==> src/rtl/router_pkg.sv <==
// Shared types and header-field helpers for the router packet register.
package router_pkg;

  typedef enum logic [2:0] {
    IDLE,
    LOAD,
    CHECK,
    DROP,
    DROP_PAR
  } state_e;

  // Widest beat the slicing helpers handle.
  localparam int unsigned HDR_MAX_W = 32;

  function automatic logic [HDR_MAX_W-1:0] field_mask(input int unsigned width);
    return (HDR_MAX_W'(1) << width) - HDR_MAX_W'(1);
  endfunction

  function automatic logic [HDR_MAX_W-1:0] hdr_field(input logic [HDR_MAX_W-1:0] hdr,
                                                     input int unsigned         lsb,
                                                     input int unsigned         width);
    return (hdr >> lsb) & field_mask(width);
  endfunction

  // The all-ones destination never maps to an output port.
  function automatic logic [HDR_MAX_W-1:0] invalid_addr(input int unsigned addr_w);
    return field_mask(addr_w);
  endfunction

endpackage

==> src/rtl/router_skid_fifo.sv <==
// Small synchronous skid FIFO holding beats while the destination FIFO is full.
module router_skid_fifo #(
  parameter int unsigned DATA_W     = 8,
  parameter int unsigned SKID_DEPTH = 4
) (
  input  logic                          clock,
  input  logic                          reset,
  input  logic                          push_i,
  input  logic                          pop_i,
  input  logic [DATA_W-1:0]             wdata_i,
  output logic [DATA_W-1:0]             rdata_o,
  output logic [$clog2(SKID_DEPTH):0]   count_o,
  output logic                          full_o,
  output logic                          empty_o
);

  localparam int unsigned PTR_W = $clog2(SKID_DEPTH);
  localparam int unsigned CNT_W = PTR_W + 1;

  logic [DATA_W-1:0] mem_q [SKID_DEPTH];
  logic [PTR_W-1:0]  wr_ptr_q;
  logic [PTR_W-1:0]  rd_ptr_q;
  logic [CNT_W-1:0]  count_q;
  logic              do_push;
  logic              do_pop;

  assign full_o  = (count_q == CNT_W'(SKID_DEPTH));
  assign empty_o = (count_q == '0);
  assign do_pop  = pop_i && !empty_o;
  assign do_push = push_i && (!full_o || do_pop);
  assign rdata_o = mem_q[rd_ptr_q];
  assign count_o = count_q;

  always_ff @(posedge clock) begin
    if (do_push) mem_q[wr_ptr_q] <= wdata_i;
  end

  // Power-of-two depth lets the pointers wrap naturally.
  always_ff @(posedge clock or posedge reset) begin
    if (reset) begin
      wr_ptr_q <= '0;
      rd_ptr_q <= '0;
      count_q  <= '0;
    end else begin
      if (do_push) wr_ptr_q <= wr_ptr_q + PTR_W'(1);
      if (do_pop)  rd_ptr_q <= rd_ptr_q + PTR_W'(1);
      if (do_push && !do_pop)      count_q <= count_q + CNT_W'(1);
      else if (do_pop && !do_push) count_q <= count_q - CNT_W'(1);
    end
  end

endmodule

==> src/rtl/router_reg_p.sv <==
// Router packet register: header decode, forwarding with skid buffering, parity check.
// Optional payload length check enabled by ROUTER_REG_LEN_CHECK_EN.
module router_reg_p
  import router_pkg::*;
#(
  parameter int unsigned DATA_W     = 8,
  parameter int unsigned ADDR_W     = 2,
  parameter int unsigned SKID_DEPTH = 4
) (
  input  logic              clock,
  input  logic              reset,
  input  logic              pkt_valid,
  input  logic [DATA_W-1:0] data_in,
  input  logic              fifo_full,
  output logic              busy,
  output logic [DATA_W-1:0] dout,
  output logic              dout_valid,
  output logic [ADDR_W-1:0] dest,
  output logic              dest_valid,
  output logic              low_pkt_valid,
  output logic              parity_done,
  output logic              err,
  output logic              drop
`ifdef ROUTER_REG_LEN_CHECK_EN
  ,
  output logic              len_err
`endif
);

  localparam int unsigned SCNT_W = $clog2(SKID_DEPTH) + 1;
`ifdef ROUTER_REG_LEN_CHECK_EN
  localparam int unsigned LEN_W  = DATA_W - ADDR_W;
  localparam int unsigned LCNT_W = LEN_W + 1;
`endif

  state_e            state_q, state_d;
  logic [DATA_W-1:0] dout_q, dout_d;
  logic              dout_valid_q, dout_valid_d;
  logic [ADDR_W-1:0] dest_q, dest_d;
  logic              dest_valid_q, dest_valid_d;
  logic              low_q, low_d;
  logic              done_q, done_d;
  logic              err_q, err_d;
  logic              drop_q, drop_d;
  logic [DATA_W-1:0] par_int_q, par_int_d;
  logic [DATA_W-1:0] pkt_par_q, pkt_par_d;
`ifdef ROUTER_REG_LEN_CHECK_EN
  logic [LEN_W-1:0]  len_q, len_d;
  logic [LCNT_W-1:0] lcnt_q, lcnt_d;
  logic              len_err_q, len_err_d;
`endif

  logic              busy_c;
  logic              accept_c;
  logic              fwd_c;
  logic [ADDR_W-1:0] hdr_dest_c;
  logic              hdr_bad_c;
  logic              skid_push_c;
  logic              skid_pop_c;
  logic [DATA_W-1:0] skid_head;
  logic [SCNT_W-1:0] skid_cnt;
  logic              skid_full;
  logic              skid_empty;

  assign busy_c     = (state_q == CHECK) || (state_q == DROP_PAR) || skid_full;
  assign accept_c   = !busy_c && (((state_q == IDLE) && pkt_valid) ||
                                  (state_q == LOAD) || (state_q == DROP));
  assign hdr_dest_c = ADDR_W'(hdr_field(HDR_MAX_W'(data_in), 0, ADDR_W));
  assign hdr_bad_c  = (HDR_MAX_W'(hdr_dest_c) == invalid_addr(ADDR_W));
  assign fwd_c      = accept_c && (((state_q == IDLE) && !hdr_bad_c) || (state_q == LOAD));
  // Beats may bypass the skid only when it is empty and the FIFO can take them.
  assign skid_push_c = fwd_c && (fifo_full || !skid_empty);
  assign skid_pop_c  = !fifo_full && !skid_empty;

  router_skid_fifo #(
    .DATA_W     (DATA_W),
    .SKID_DEPTH (SKID_DEPTH)
  ) u_skid (
    .clock   (clock),
    .reset   (reset),
    .push_i  (skid_push_c),
    .pop_i   (skid_pop_c),
    .wdata_i (data_in),
    .rdata_o (skid_head),
    .count_o (skid_cnt),
    .full_o  (skid_full),
    .empty_o (skid_empty)
  );

  always_comb begin
    state_d      = state_q;
    dout_d       = dout_q;
    dout_valid_d = 1'b0;
    dest_d       = dest_q;
    dest_valid_d = 1'b0;
    low_d        = low_q;
    done_d       = done_q;
    err_d        = err_q;
    drop_d       = 1'b0;
    par_int_d    = par_int_q;
    pkt_par_d    = pkt_par_q;
`ifdef ROUTER_REG_LEN_CHECK_EN
    len_d        = len_q;
    lcnt_d       = lcnt_q;
    len_err_d    = len_err_q;
`endif

    // Output stage: skid head has priority so order is preserved.
    if (!fifo_full) begin
      if (!skid_empty) begin
        dout_d       = skid_head;
        dout_valid_d = 1'b1;
      end else if (fwd_c) begin
        dout_d       = data_in;
        dout_valid_d = 1'b1;
      end
    end

    unique case (state_q)
      IDLE: begin
        if (accept_c) begin
          if (hdr_bad_c) begin
            drop_d  = 1'b1;
            state_d = DROP;
          end else begin
            dest_d       = hdr_dest_c;
            dest_valid_d = 1'b1;
            par_int_d    = data_in;
            done_d       = 1'b0;
            err_d        = 1'b0;
            low_d        = 1'b0;
`ifdef ROUTER_REG_LEN_CHECK_EN
            len_d        = LEN_W'(hdr_field(HDR_MAX_W'(data_in), ADDR_W, LEN_W));
            lcnt_d       = '0;
            len_err_d    = 1'b0;
`endif
            state_d      = LOAD;
          end
        end
      end
      LOAD: begin
        if (accept_c) begin
          if (pkt_valid) begin
            par_int_d = par_int_q ^ data_in;
`ifdef ROUTER_REG_LEN_CHECK_EN
            lcnt_d    = lcnt_q + LCNT_W'(1);
`endif
          end else begin
            pkt_par_d = data_in;
            low_d     = 1'b1;
            state_d   = CHECK;
          end
        end
      end
      CHECK: begin
        // An empty skid means the parity beat has already been written out.
        if (skid_cnt == '0) begin
          done_d    = 1'b1;
          err_d     = (par_int_q != pkt_par_q);
`ifdef ROUTER_REG_LEN_CHECK_EN
          len_err_d = (lcnt_q != LCNT_W'(len_q));
`endif
          state_d   = IDLE;
        end
      end
      DROP: begin
        if (accept_c && !pkt_valid) state_d = DROP_PAR;
      end
      DROP_PAR: state_d = IDLE;
      default:  state_d = IDLE;
    endcase
  end

  always_ff @(posedge clock or posedge reset) begin
    if (reset) begin
      state_q      <= IDLE;
      dout_q       <= '0;
      dout_valid_q <= 1'b0;
      dest_q       <= '0;
      dest_valid_q <= 1'b0;
      low_q        <= 1'b0;
      done_q       <= 1'b0;
      err_q        <= 1'b0;
      drop_q       <= 1'b0;
      par_int_q    <= '0;
      pkt_par_q    <= '0;
`ifdef ROUTER_REG_LEN_CHECK_EN
      len_q        <= '0;
      lcnt_q       <= '0;
      len_err_q    <= 1'b0;
`endif
    end else begin
      state_q      <= state_d;
      dout_q       <= dout_d;
      dout_valid_q <= dout_valid_d;
      dest_q       <= dest_d;
      dest_valid_q <= dest_valid_d;
      low_q        <= low_d;
      done_q       <= done_d;
      err_q        <= err_d;
      drop_q       <= drop_d;
      par_int_q    <= par_int_d;
      pkt_par_q    <= pkt_par_d;
`ifdef ROUTER_REG_LEN_CHECK_EN
      len_q        <= len_d;
      lcnt_q       <= lcnt_d;
      len_err_q    <= len_err_d;
`endif
    end
  end

  assign busy          = busy_c;
  assign dout          = dout_q;
  assign dout_valid    = dout_valid_q;
  assign dest          = dest_q;
  assign dest_valid    = dest_valid_q;
  assign low_pkt_valid = low_q;
  assign parity_done   = done_q;
  assign err           = err_q;
  assign drop          = drop_q;
`ifdef ROUTER_REG_LEN_CHECK_EN
  assign len_err       = len_err_q;
`endif

endmodule

==> config.mk <==
export PLATFORM = asap7
export DESIGN_NAME = router_reg_p
export DESIGN_NICKNAME = d
export VERILOG_FILES = /design/src/rtl/router_pkg.sv /design/src/rtl/router_skid_fifo.sv /design/src/rtl/router_reg_p.sv
export SDC_FILE = /design/constraint.sdc
export NUM_CORES = 1
export LEC_CHECK = 0
export BUFFER_PORTS_ARGS = -buffer_cell BUFx2_ASAP7_75t_R
export CORE_ASPECT_RATIO = 1.75
export CORE_UTILIZATION = 45
export CORNER = WC
export CTS_BUF_LIST = BUFx2_ASAP7_75t_R
export CTS_CLUSTER_SIZE = 40
export DETAILED_ROUTE_END_ITERATION = 10
export PLACE_DENSITY_LB_ADDON = 0.25
export SETUP_SLACK_MARGIN = 2.0
export SLEW_MARGIN = 5
export SYNTH_ARGS = -nofsm -noshare
export SYNTH_HDL_FRONTEND = slang
export SYNTH_SLANG_ARGS = --single-unit
export TNS_END_PERCENT = 1
==> constraint.sdc <==
# times in ps, capacitances in fF
create_clock -name clock -period 480 [get_ports clock]
set_input_delay 96 -clock clock [delete_from_list [all_inputs] [get_ports clock]]
set_output_delay 96 -clock clock [all_outputs]
set_load 5 [all_outputs]
==> flow_metrics.py, run 1 <==
metrics = {
    "synthesis": {
        "yosys.cell_types.count": 32,
        "ys.flop_type": "DFFASRHQNx1",
        "ys_warn_count": 1,
        "ys_ff_latch": 74,
        "ys_seq_area_frac": 0.4471,
        "synth.avg_cell_area_um2": 0.1412,
        "ys_async_sr_fraction": 0.5676,
        "synth_area_um2": 56.48,
        "syn_inst": 400,
    },
    "clocking": {
        "cts_buffers": 9,
        "clk_pin_slew_ps": 60,
        "cts_buffer_depth": 2,
        "clkLatencyLatePin_ps": 101,
        "hold_buffers": 0,
        "cts.sinks": 74,
        "cts_root_buffer": "BUFx2",
        "cts_tree": "built",
        "cts-htree-levels": 3,
    },
    "die": {
        "die_h_um": 16.82,
        "rows": 54,
        "coreArea_um2": 122.8,
        "initial_core_util": 0.4599,
        "num_io_pins": 29,
        "die-area_um2": 176.1,
        "die_w_um": 10.47,
    },
    "drt": {
        "drc": 0,
        "num_vias": 3572,
        "viasPerCell": 6.044,
        "drt_first_pass_iters": 3,
        "postRouteAntennaNets": 0,
        "drtIter0Drc": 49,
        "routed_wl_um": 975,
        "wl_per_cell_um": 1.650,
    },
    "timing": {
        "fmax_mhz": 2161,
        "fin_setup_tns_ps": 0,
        "finalHoldViolCount": 0,
        "slew_headroom": 0.4055,
        "skew_ps": 11.71,
        "worst_pin_slew_ps": 190.3,
        "slew_violations": 0,
        "fin_crit_ps": 462.7,
        "fin_crit_sh": 0.9639,
        "rsz0062_at_grt": "false",
        "finalSetupViolations": 0,
    },
    "min_path": {
        "hold_path.class": "input pin to flop",
        "min-delay-start": "pkt_valid",
        "hold_depth": 2,
        "whs_endpoint": "drop",
    },
    "layout": {
        "fill_cells": 675,
        "final_common_cell": "NAND2x1",
        "layout-drive-gt1-share": 0.4161,
        "synthToLayoutAreaGrowth_pct": 12.13,
        "nets": 490,
        "final_cell_mix": "NAND2x1, OA21x2, BUFx2",
        "utilization": 0.5157,
        "diodes": 0,
    },
    "power": {
        "power.total_w": 0.0008259,
        "power.leakage_nw": 589.3,
        "vdd_drop_max_uv": 2660,
        "pwr_density_cell_mw_per_mm2": 13040,
    },
    "worst_setup_path": {
        "path_max_fanout": 9,
        "max_stage_delay_ps": 107,
        "cp_data_arrival_time_ps": 532,
        "cp.required_ps": 549,
        "slowest_stage": "DFFASRHQNx1",
        "reg2reg_from": "state_q[1]",
        "path_buf_inv": 3,
        "r2r_cells": 8,
        "worstPathCellList": "BUFx3 > BUFx3 > NAND2x1 > AO21x1 > BUFx2 > OA21x2 > OA21x2 > AO21x1",
        "end_kind": "flop",
        "worst-setup-path-type": "flop to flop",
        "rrSetupSlack_ps": 17,
        "critical-path-top-delay-family": "compound AO/OA/AOI/OAI gates",
        "start_kind": "flop",
        "reg2reg_to": "dout[5]",
    },
    "global_routing": {
        "grt_remaining_overflow": 0,
        "grtUsageTotal": 0.07038,
        "grt_pass1_vias": 3234,
        "grt_max_degree": 34,
        "grt_pass1_wl_mm": 1.560,
    },
    "placed_design": {
        "place_congestion": 0.5415,
        "portBuffers": 28,
        "hpwl_um": 702.8,
    },
    "run_status": {
        "status": "completed",
    },
    "flow_run": {
        "maxCapViolCount": 0,
    },
}
-- synth_stat cells (all sizes together) (3+ instances only) --
cell / number / area share
INV: 46 / 0.036
OR4: 3 / 0.0054
NAND2: 63 / 0.098
AO21: 17 / 0.026
OR5: 6 / 0.012
AND3: 6 / 0.0096
OR2: 13 / 0.020
NOR2: 4 / 0.0072
DFFHQN: 32 / 0.17
XOR2: 9 / 0.026
BUF: 29 / 0.063
XNOR2: 13 / 0.037
OR3: 14 / 0.022
AND2: 12 / 0.020
OA21: 61 / 0.11
DFFASRHQN: 42 / 0.28
OA211: 19 / 0.039
AND4: 4 / 0.0072
-- registers in the layout (all words and copies together), names as in the netlist --
signal           cells
u_skid.wr_ptr_q      2
low_pkt_valid        1
u_skid.mem_q        32
parity_done          1
err                  1
dout                 8
dest_valid           1
state_q              3
pkt_par_q            8
u_skid.rd_ptr_q      2
dest                 2
par_int_q            8
u_skid.count_o       3
dout_valid           1
drop                 1
-- worst max-delay path by stage --
stage | startpoint | endpoint | slack (ps) | cells after the start
finish | state_q[1] | dout[5] | 17 | 8
global route | state_q[1] | busy | 3 | 4
CTS | u_skid.count_o[2] | busy | 2 | 5
detailed placement | state_q[1] | dout[4] | 41 | 7
global placement | state_q[1] | dout[3] | 44 | 7
floorplan | u_skid.count_o[0] | u_skid.mem_q[0][5] | 23 | 8
-- timing repair --
action                                  CTS  global route
gates resized for setup                   2             3
gates cloned                              0             0
setup buffers                             3             4
endpoints found under the setup margin    1             1
-- where the power goes --
part           internal (W)  switching [W]
clock network     0.0000216      0.0000501
logic              0.000249       0.000200
registers          0.000259      0.0000451
total              0.000530       0.000295
-- worst register-to-register path: stages (launching register included) --
cell and delay, ps:
DFFASRHQNx1 107, BUFx3 43, BUFx3 32, NAND2x1 19, AO21x1 46, BUFx2 52
OA21x2 64, OA21x2 47, AO21x1 23
-- metrics by stage --
step                area [um^2]  worst slack, ps  std cells  hold slack [ps]
floorplan                 58.28            23.45        441            94.61
global placement          61.51            44.38        568            97.37
detailed placement        61.51            41.02        568            97.63
CTS                       62.94            2.008        587            24.74
global route              63.34            2.755        591            19.40
finish                    63.34            17.35        591            28.15
-- layer usage --
metal | up-vias | part of all wire | wire length [um] | global-route usage
M1 | 1419 | - | - | -
M2 | 1998 | 0.37 | 356 | 0.1398
M7 | - | 0 | 0 | 0
M4 | 25 | 0.051 | 50 | 0.01861
M5 | 0 | 0.026 | 25 | 0.02487
M3 | 130 | 0.56 | 543 | 0.1572
M6 | 0 | 0 | 0 | 0
-- cell type report --
cell class	instances	area (um^2)	share of cell area
Inverter	46	2.027	0.03200
Multi-Input combinational cell	250	25.68	0.4054
Sequential cell	74	25.25	0.3987
Tie cell	42	1.837	0.02901
Timing Repair Buffer	55	4.214	0.06653
Clock buffer	11	0.8019	0.01266
Tap cell	108	3.149	0.04972
Clock inverter	5	0.3791	0.005985
-- kinds of logic after synthesis --
logic type | Yosys count | synth area share
AO/OA/AOI/OAI | 102 | 0.1874
XOR/XNOR | 22 | 0.06247
buffers and inverters | 75 | 0.09861
flip-flops | 74 | 0.4471
other | 1 | 0.0007744
AND/OR/NAND/NOR | 126 | 0.2037
Note: power is estimated with default switching activity, not from simulation.
==> inputs of run 2 (changes only) <==
--- a/config.mk
+++ b/config.mk
@@ -9,7 +9,7 @@
 export CORE_ASPECT_RATIO = 1.75
 export CORE_UTILIZATION = 45
 export CORNER = WC
-export CTS_BUF_LIST = BUFx2_ASAP7_75t_R
+export CTS_BUF_LIST = BUFx4_ASAP7_75t_R BUFx8_ASAP7_75t_R
 export CTS_CLUSTER_SIZE = 40
 export DETAILED_ROUTE_END_ITERATION = 10
 export PLACE_DENSITY_LB_ADDON = 0.25
==> run 2 against run 1 <==
Final cell count is 0.68% lower. Count of clock-buffer cells in the layout stayed put. Power up 1.1%. Clock skew shrank 4.6 ps. Critical path depth decreased by 4. Wire length down 1.0%. Via count down 0.78%. Clock power grew 19%. Maximum frequency up 0.45%. Final area is 0.12% lower. Global-route usage is essentially flat. Combinational power is 1% lower. Largest cell class unchanged. Highest routed layer unchanged.
==> flow_metrics.py, run 2 (synthesized netlist as in run 1, its figures left out) <==
metrics = {
    "flow_run": {
        "maxCapViolCount": 0,
    },
    "timing": {
        "skew_ps": 7.103,
        "worst_pin_slew_ps": 190.4,
        "hold_slack_ps": 44.69,
        "finalHoldViolCount": 0,
        "slew_violations": 0,
        "fin_crit_ps": 460.6,
        "finalSetupViolations": 0,
        "fin_crit_sh": 0.9595,
        "fin_setup_tns_ps": 0,
        "slew_headroom": 0.4051,
        "rsz0062_at_grt": "false",
        "fmax_mhz": 2171,
    },
    "clocking": {
        "clkLatencyLatePin_ps": 91,
        "cts_tree": "built",
        "cts-htree-levels": 3,
        "cts_buffer_depth": 2,
        "cts_buffers": 9,
        "clk_pin_slew_ps": 37,
        "cts.sinks": 74,
        "cts_root_buffer": "BUFx4",
        "hold_buffers": 0,
    },
    "die": {
        "die_w_um": 10.47,
        "rows": 54,
        "die-area_um2": 176.1,
        "num_io_pins": 29,
        "coreArea_um2": 122.8,
        "initial_core_util": 0.4599,
        "die_h_um": 16.82,
    },
    "global_routing": {
        "grt_remaining_overflow": 0,
        "grt_max_degree": 34,
        "grtUsageTotal": 0.06990,
        "grt_pass1_wl_mm": 1.555,
        "grt_pass1_vias": 3211,
    },
    "run_status": {
        "status": "completed",
    },
    "min_path": {
        "min-delay-start": "pkt_valid",
        "hold_depth": 2,
        "hold_path.class": "input pin to flop",
        "whs_endpoint": "drop",
    },
    "layout": {
        "fin_area_um2": 63.26,
        "synthToLayoutAreaGrowth_pct": 12.00,
        "regMostFlops": "u_skid.mem_q",
        "nets": 486,
        "largest_reg_flops": 32,
        "diodes": 0,
        "final_cell_mix": "NAND2x1, OA21x2, INVx1",
        "layout-drive-gt1-share": 0.4113,
        "final_common_cell": "NAND2x1",
    },
    "drt": {
        "drc": 0,
        "drt_first_pass_iters": 3,
        "num_vias": 3544,
        "routed_wl_um": 965,
        "drtIter0Drc": 43,
        "wl_per_cell_um": 1.644,
        "postRouteAntennaNets": 0,
        "viasPerCell": 6.037,
    },
    "power": {
        "pwr_density_cell_mw_per_mm2": 13200,
        "power.leakage_nw": 588.5,
        "power.total_w": 0.0008351,
        "vdd_drop_max_uv": 2732,
    },
    "worst_setup_path": {
        "worstPathCellList": "BUFx2 > XOR2x2 > AO21x1 > BUFx3",
        "start_kind": "flop",
        "rrSetupSlack_ps": 34,
        "reg2reg_from": "state_q[1]",
        "r2r_cells": 7,
        "worst-setup-path-type": "flop to output pin",
        "path_max_fanout": 8,
        "cp_data_arrival_time_ps": 365,
        "slowest_stage": "DFFASRHQNx1",
        "end_kind": "output pin",
        "critical-path-top-delay-family": "flip-flops",
        "cp.required_ps": 384,
        "max_stage_delay_ps": 100,
        "path_buf_inv": 2,
        "reg2reg_to": "par_int_q[7]",
    },
    "placed_design": {
        "hpwl_um": 702.8,
        "dpl_cell_area_um2": 61.51,
        "place_congestion": 0.5415,
        "portBuffers": 28,
    },
}
==> run 2: cell types whose count changed in the layout (fill, tap and decap cells not counted) <==
cell / delta
AND2x2: +1
BUFx2: -12
BUFx4: +11
BUFx3: -3
AND2x4: -1
==> run 2: final cells by class <==
type                            count  area [um^2]
Tie cell                           42        1.837
Sequential cell                    74        25.25
Multi-Input combinational cell    250        25.62
Tap cell                          108        3.149
Fill cell                         680        59.56
Timing Repair Buffer               51        3.878
Clock buffer                       11        1.123
Inverter                           46        2.027
Clock inverter                      5       0.3791
==> run 2: repair_timing <==
action | CTS | global route
hold endpoints to repair | 0 | 0
setup buffers | 1 | 2
gates resized for setup | 0 | 2
endpoints found under the setup margin | 1 | 1
pin swaps | 0 | 0
==> run 2: stage by stage <==
step / instances / worst slack, ps / util
2_1_floorplan: 441 / 23.45 / -
4_1_cts: 585 / 2.770 / 0.5137
5_1_grt: 587 / 5.377 / 0.5151
3_5_place_dp: 568 / 41.02 / 0.5008
3_3_place_gp: 568 / 44.38 / 0.5008
6_report: 587 / 19.43 / 0.5151
==> run 2: worst max path at each step <==
stage | cells past startpoint | slack, ps | startpoint | endpoint
after CTS | 4 | 3 | state_q[1] | busy
after global placement | 7 | 44 | state_q[1] | dout[3]
after floorplan | 8 | 23 | u_skid.count_o[0] | u_skid.mem_q[0][5]
final | 4 | 19 | state_q[1] | busy
after global routing | 4 | 5 | state_q[1] | busy
after detailed placement | 7 | 41 | state_q[1] | dout[4]
==> run 2: per-layer routing <==
| metal | wire length, um | GRT usage | vias up | part of all wire |
|---|---|---|---|---|
| M1 | - | - | 1411 | - |
| M2 | 351 | 0.1417 | 1988 | 0.36 |
| M3 | 534 | 0.1562 | 120 | 0.55 |
| M4 | 52 | 0.01723 | 25 | 0.054 |
| M5 | 26 | 0.02278 | 0 | 0.027 |
| M6 | 0 | 0 | 0 | 0 |
| M7 | 0 | 0 | - | 0 |
==> run 2: where the power goes <==
group | total [W] | switching, W | internal (W) | leakage (nW)
Clock | 0.0000854 | 0.0000497 | 0.0000357 | 23.8
Combinational | 0.000444 | 0.000198 | 0.000246 | 361
Sequential | 0.000305 | 0.0000453 | 0.000260 | 204
Total | 0.000835 | 0.000293 | 0.000541 | 589
==> inputs of run 3 (changes only) <==
==> constraint.sdc (replaced) <==
# times in ps, capacitances in fF
create_clock -name clock -period 480 [get_ports clock]
set_input_delay 48 -clock clock [delete_from_list [all_inputs] [get_ports clock]]
set_output_delay 48 -clock clock [all_outputs]
set_load 5 [all_outputs]
==> run 3 against run 2 <==
Combinational power about the same. Clock skew down 0.92 ps. Flip-flop and latch count unchanged. Critical path type is now flop to flop. Critical endpoint is now u_skid.mem_q[1][3].
==> flow_metrics.py, run 3 (synthesized netlist as in run 1, its figures left out) <==
metrics = {
    "global_routing": {
        "grt_max_degree": 34,
        "use_m2": 0.1408,
        "grt_remaining_overflow": 0,
        "grt_util_m4": 0.01999,
        "grt_pass1_wl_mm": 1.601,
        "use_m3": 0.1606,
        "grt_busiest_layer": "M3",
        "grt_pass1_vias": 3442,
        "grtUsageTotal": 0.07153,
    },
    "power": {
        "p_sw_frac": 0.3447,
        "clock_power_share": 0.112,
        "vdd_drop_max_uv": 3197,
        "combPwrFrac": 0.524,
        "power.leakage_nw": 585.2,
        "power.total_w": 0.0008405,
        "internal-power_w": 0.0005502,
        "p_switching_w": 0.0002897,
        "seqPwrFrac": 0.363,
        "pwr_density_cell_mw_per_mm2": 13310,
    },
    "timing": {
        "finalSetupViolations": 0,
        "worst_pin_slew_ps": 168.2,
        "hold_slack_ps": 6.246,
        "slew_headroom": 0.4743,
        "slew_violations": 0,
        "skew_ps": 6.179,
        "rsz0062_at_grt": "false",
        "fin_setup_tns_ps": 0,
        "fin_ws_ps": 25.31,
        "fin_crit_ps": 454.7,
        "finalHoldViolCount": 0,
        "fmax_mhz": 2199,
        "fin_crit_sh": 0.9473,
    },
    "die": {
        "die_h_um": 16.82,
        "die-area_um2": 176.1,
        "initial_core_util": 0.4599,
        "coreArea_um2": 122.8,
        "num_io_pins": 29,
        "rows": 54,
        "die_w_um": 10.47,
    },
    "worst_setup_path": {
        "cp_data_arrival_time_ps": 525,
        "start_kind": "flop",
        "max_stage_delay_ps": 102,
        "slowest_stage": "DFFASRHQNx1",
        "path_buf_inv": 2,
        "worst-setup-path-type": "flop to flop",
        "reg2reg_from": "u_skid.count_o[0]",
        "critical-path-top-delay-family": "simple AND/OR/NAND/NOR gates",
        "path_max_fanout": 16,
        "end_kind": "flop",
        "worst_path_most_repeated_cell": "BUFx2",
        "startpoint": "u_skid.count_o[0]",
        "worstPathCellList": "BUFx2 > AND3x1 > AND2x2 > OR5x1 > BUFx2 > NAND2x1 > OA21x2",
        "cp.required_ps": 550,
    },
    "clocking": {
        "clk_pin_slew_ps": 33,
        "cts_buffers": 9,
        "clkLatencyLatePin_ps": 91,
        "cts.sinks": 74,
        "cts_resized": 0,
        "cts_buffer_depth": 2,
        "cts-htree-levels": 3,
        "cts_tree": "built",
        "cts_root_buffer": "BUFx4",
    },
    "drt": {
        "viasPerCell": 6.101,
        "routed_wl_um": 976,
        "drc": 0,
        "num_vias": 3563,
        "wl_per_cell_um": 1.671,
        "drt_first_pass_iters": 3,
        "postRouteAntennaNets": 0,
        "drtIter0Drc": 77,
    },
    "layout": {
        "ff_latch_area_um2": 25.25,
        "final_common_cell": "NAND2x1",
        "utilization": 0.5142,
        "nets": 483,
        "final_cell_mix": "NAND2x1, OA21x2, INVx1",
        "synthToLayoutAreaGrowth_pct": 11.82,
        "largest_reg_flops": 32,
        "multi_input_area_um2": 25.62,
        "layout-drive-gt1-share": 0.4076,
        "diodes": 0,
        "regMostFlops": "u_skid.mem_q",
        "fill_cells": 661,
    },
    "min_path": {
        "hold_path.class": "input pin to flop",
        "min-delay-start": "data_in[5]",
    },
    "run_status": {
        "status": "completed",
    },
    "placed_design": {
        "place_congestion": 0.5418,
        "portBuffers": 28,
        "place_ws_ps": 29.37,
        "hpwl_um": 699.4,
    },
    "flow_run": {
        "maxCapViolCount": 0,
    },
}
## run 3: cell count changes in the layout (fill, tap and decap cells not counted)
cell   delta
BUFx4     +1
BUFx2     +1
INVx3     -3
INVx4     -1
BUFx8     +2
BUFx3     -3
INVx2     +1
BUFx5     -1
## run 3: power by group through the flow
stage | Sequential, W | Clock (W) | Combinational (W)
2_1_floorplan | 0.000308 | 0 | 0.000408
3_3_place_gp | 0.000310 | 0 | 0.000436
3_5_place_dp | 0.000311 | 0 | 0.000440
4_1_cts | 0.000306 | 0.0000957 | 0.000442
5_1_grt | 0.000310 | 0.000100 | 0.000462
6_report | 0.000306 | 0.0000942 | 0.000441
## run 3: cell type report
cell class	instances	area share
clock buffer	14	0.02493
clock inverter	2	0.002078
inverter	46	0.03209
multi-input combinational	250	0.4056
sequential	74	0.3998
tap	108	0.04986
tie	42	0.02909
timing repair buffer	48	0.05656
## run 3: final timing paths
check,to,slack (ps),depth (start not counted)
setup / recovery,u_skid.mem_q[1][3],25,7
hold / removal,pkt_par_q[5],6,2
setup reg to reg,u_skid.mem_q[1][3],25,7
hold reg to reg,u_skid.mem_q[3][1],98,2
max in group asynchronous,u_skid.rd_ptr_q[0],326,4
min in group asynchronous,dout[0],21,3
## run 3: metrics by stage
stage	std cells	instance area, um^2
global route	584	63.16
CTS	584	63.16
floorplan	441	58.28
finish	584	63.16
detailed placement	566	61.31
global placement	566	61.31
## run 3: layer usage
metal,vias to the layer above,routed length (um),part of all wire
M1,1405,-,-
M4,24,60,0.061
M3,128,540,0.55
M2,2006,347,0.36
M5,0,29,0.030
M6,0,0,0
M7,-,0,0
## run 3: timing repair
action,CTS,global route
setup buffers,0,0
hold buffers,2,0
endpoints found under the hold margin,26,0
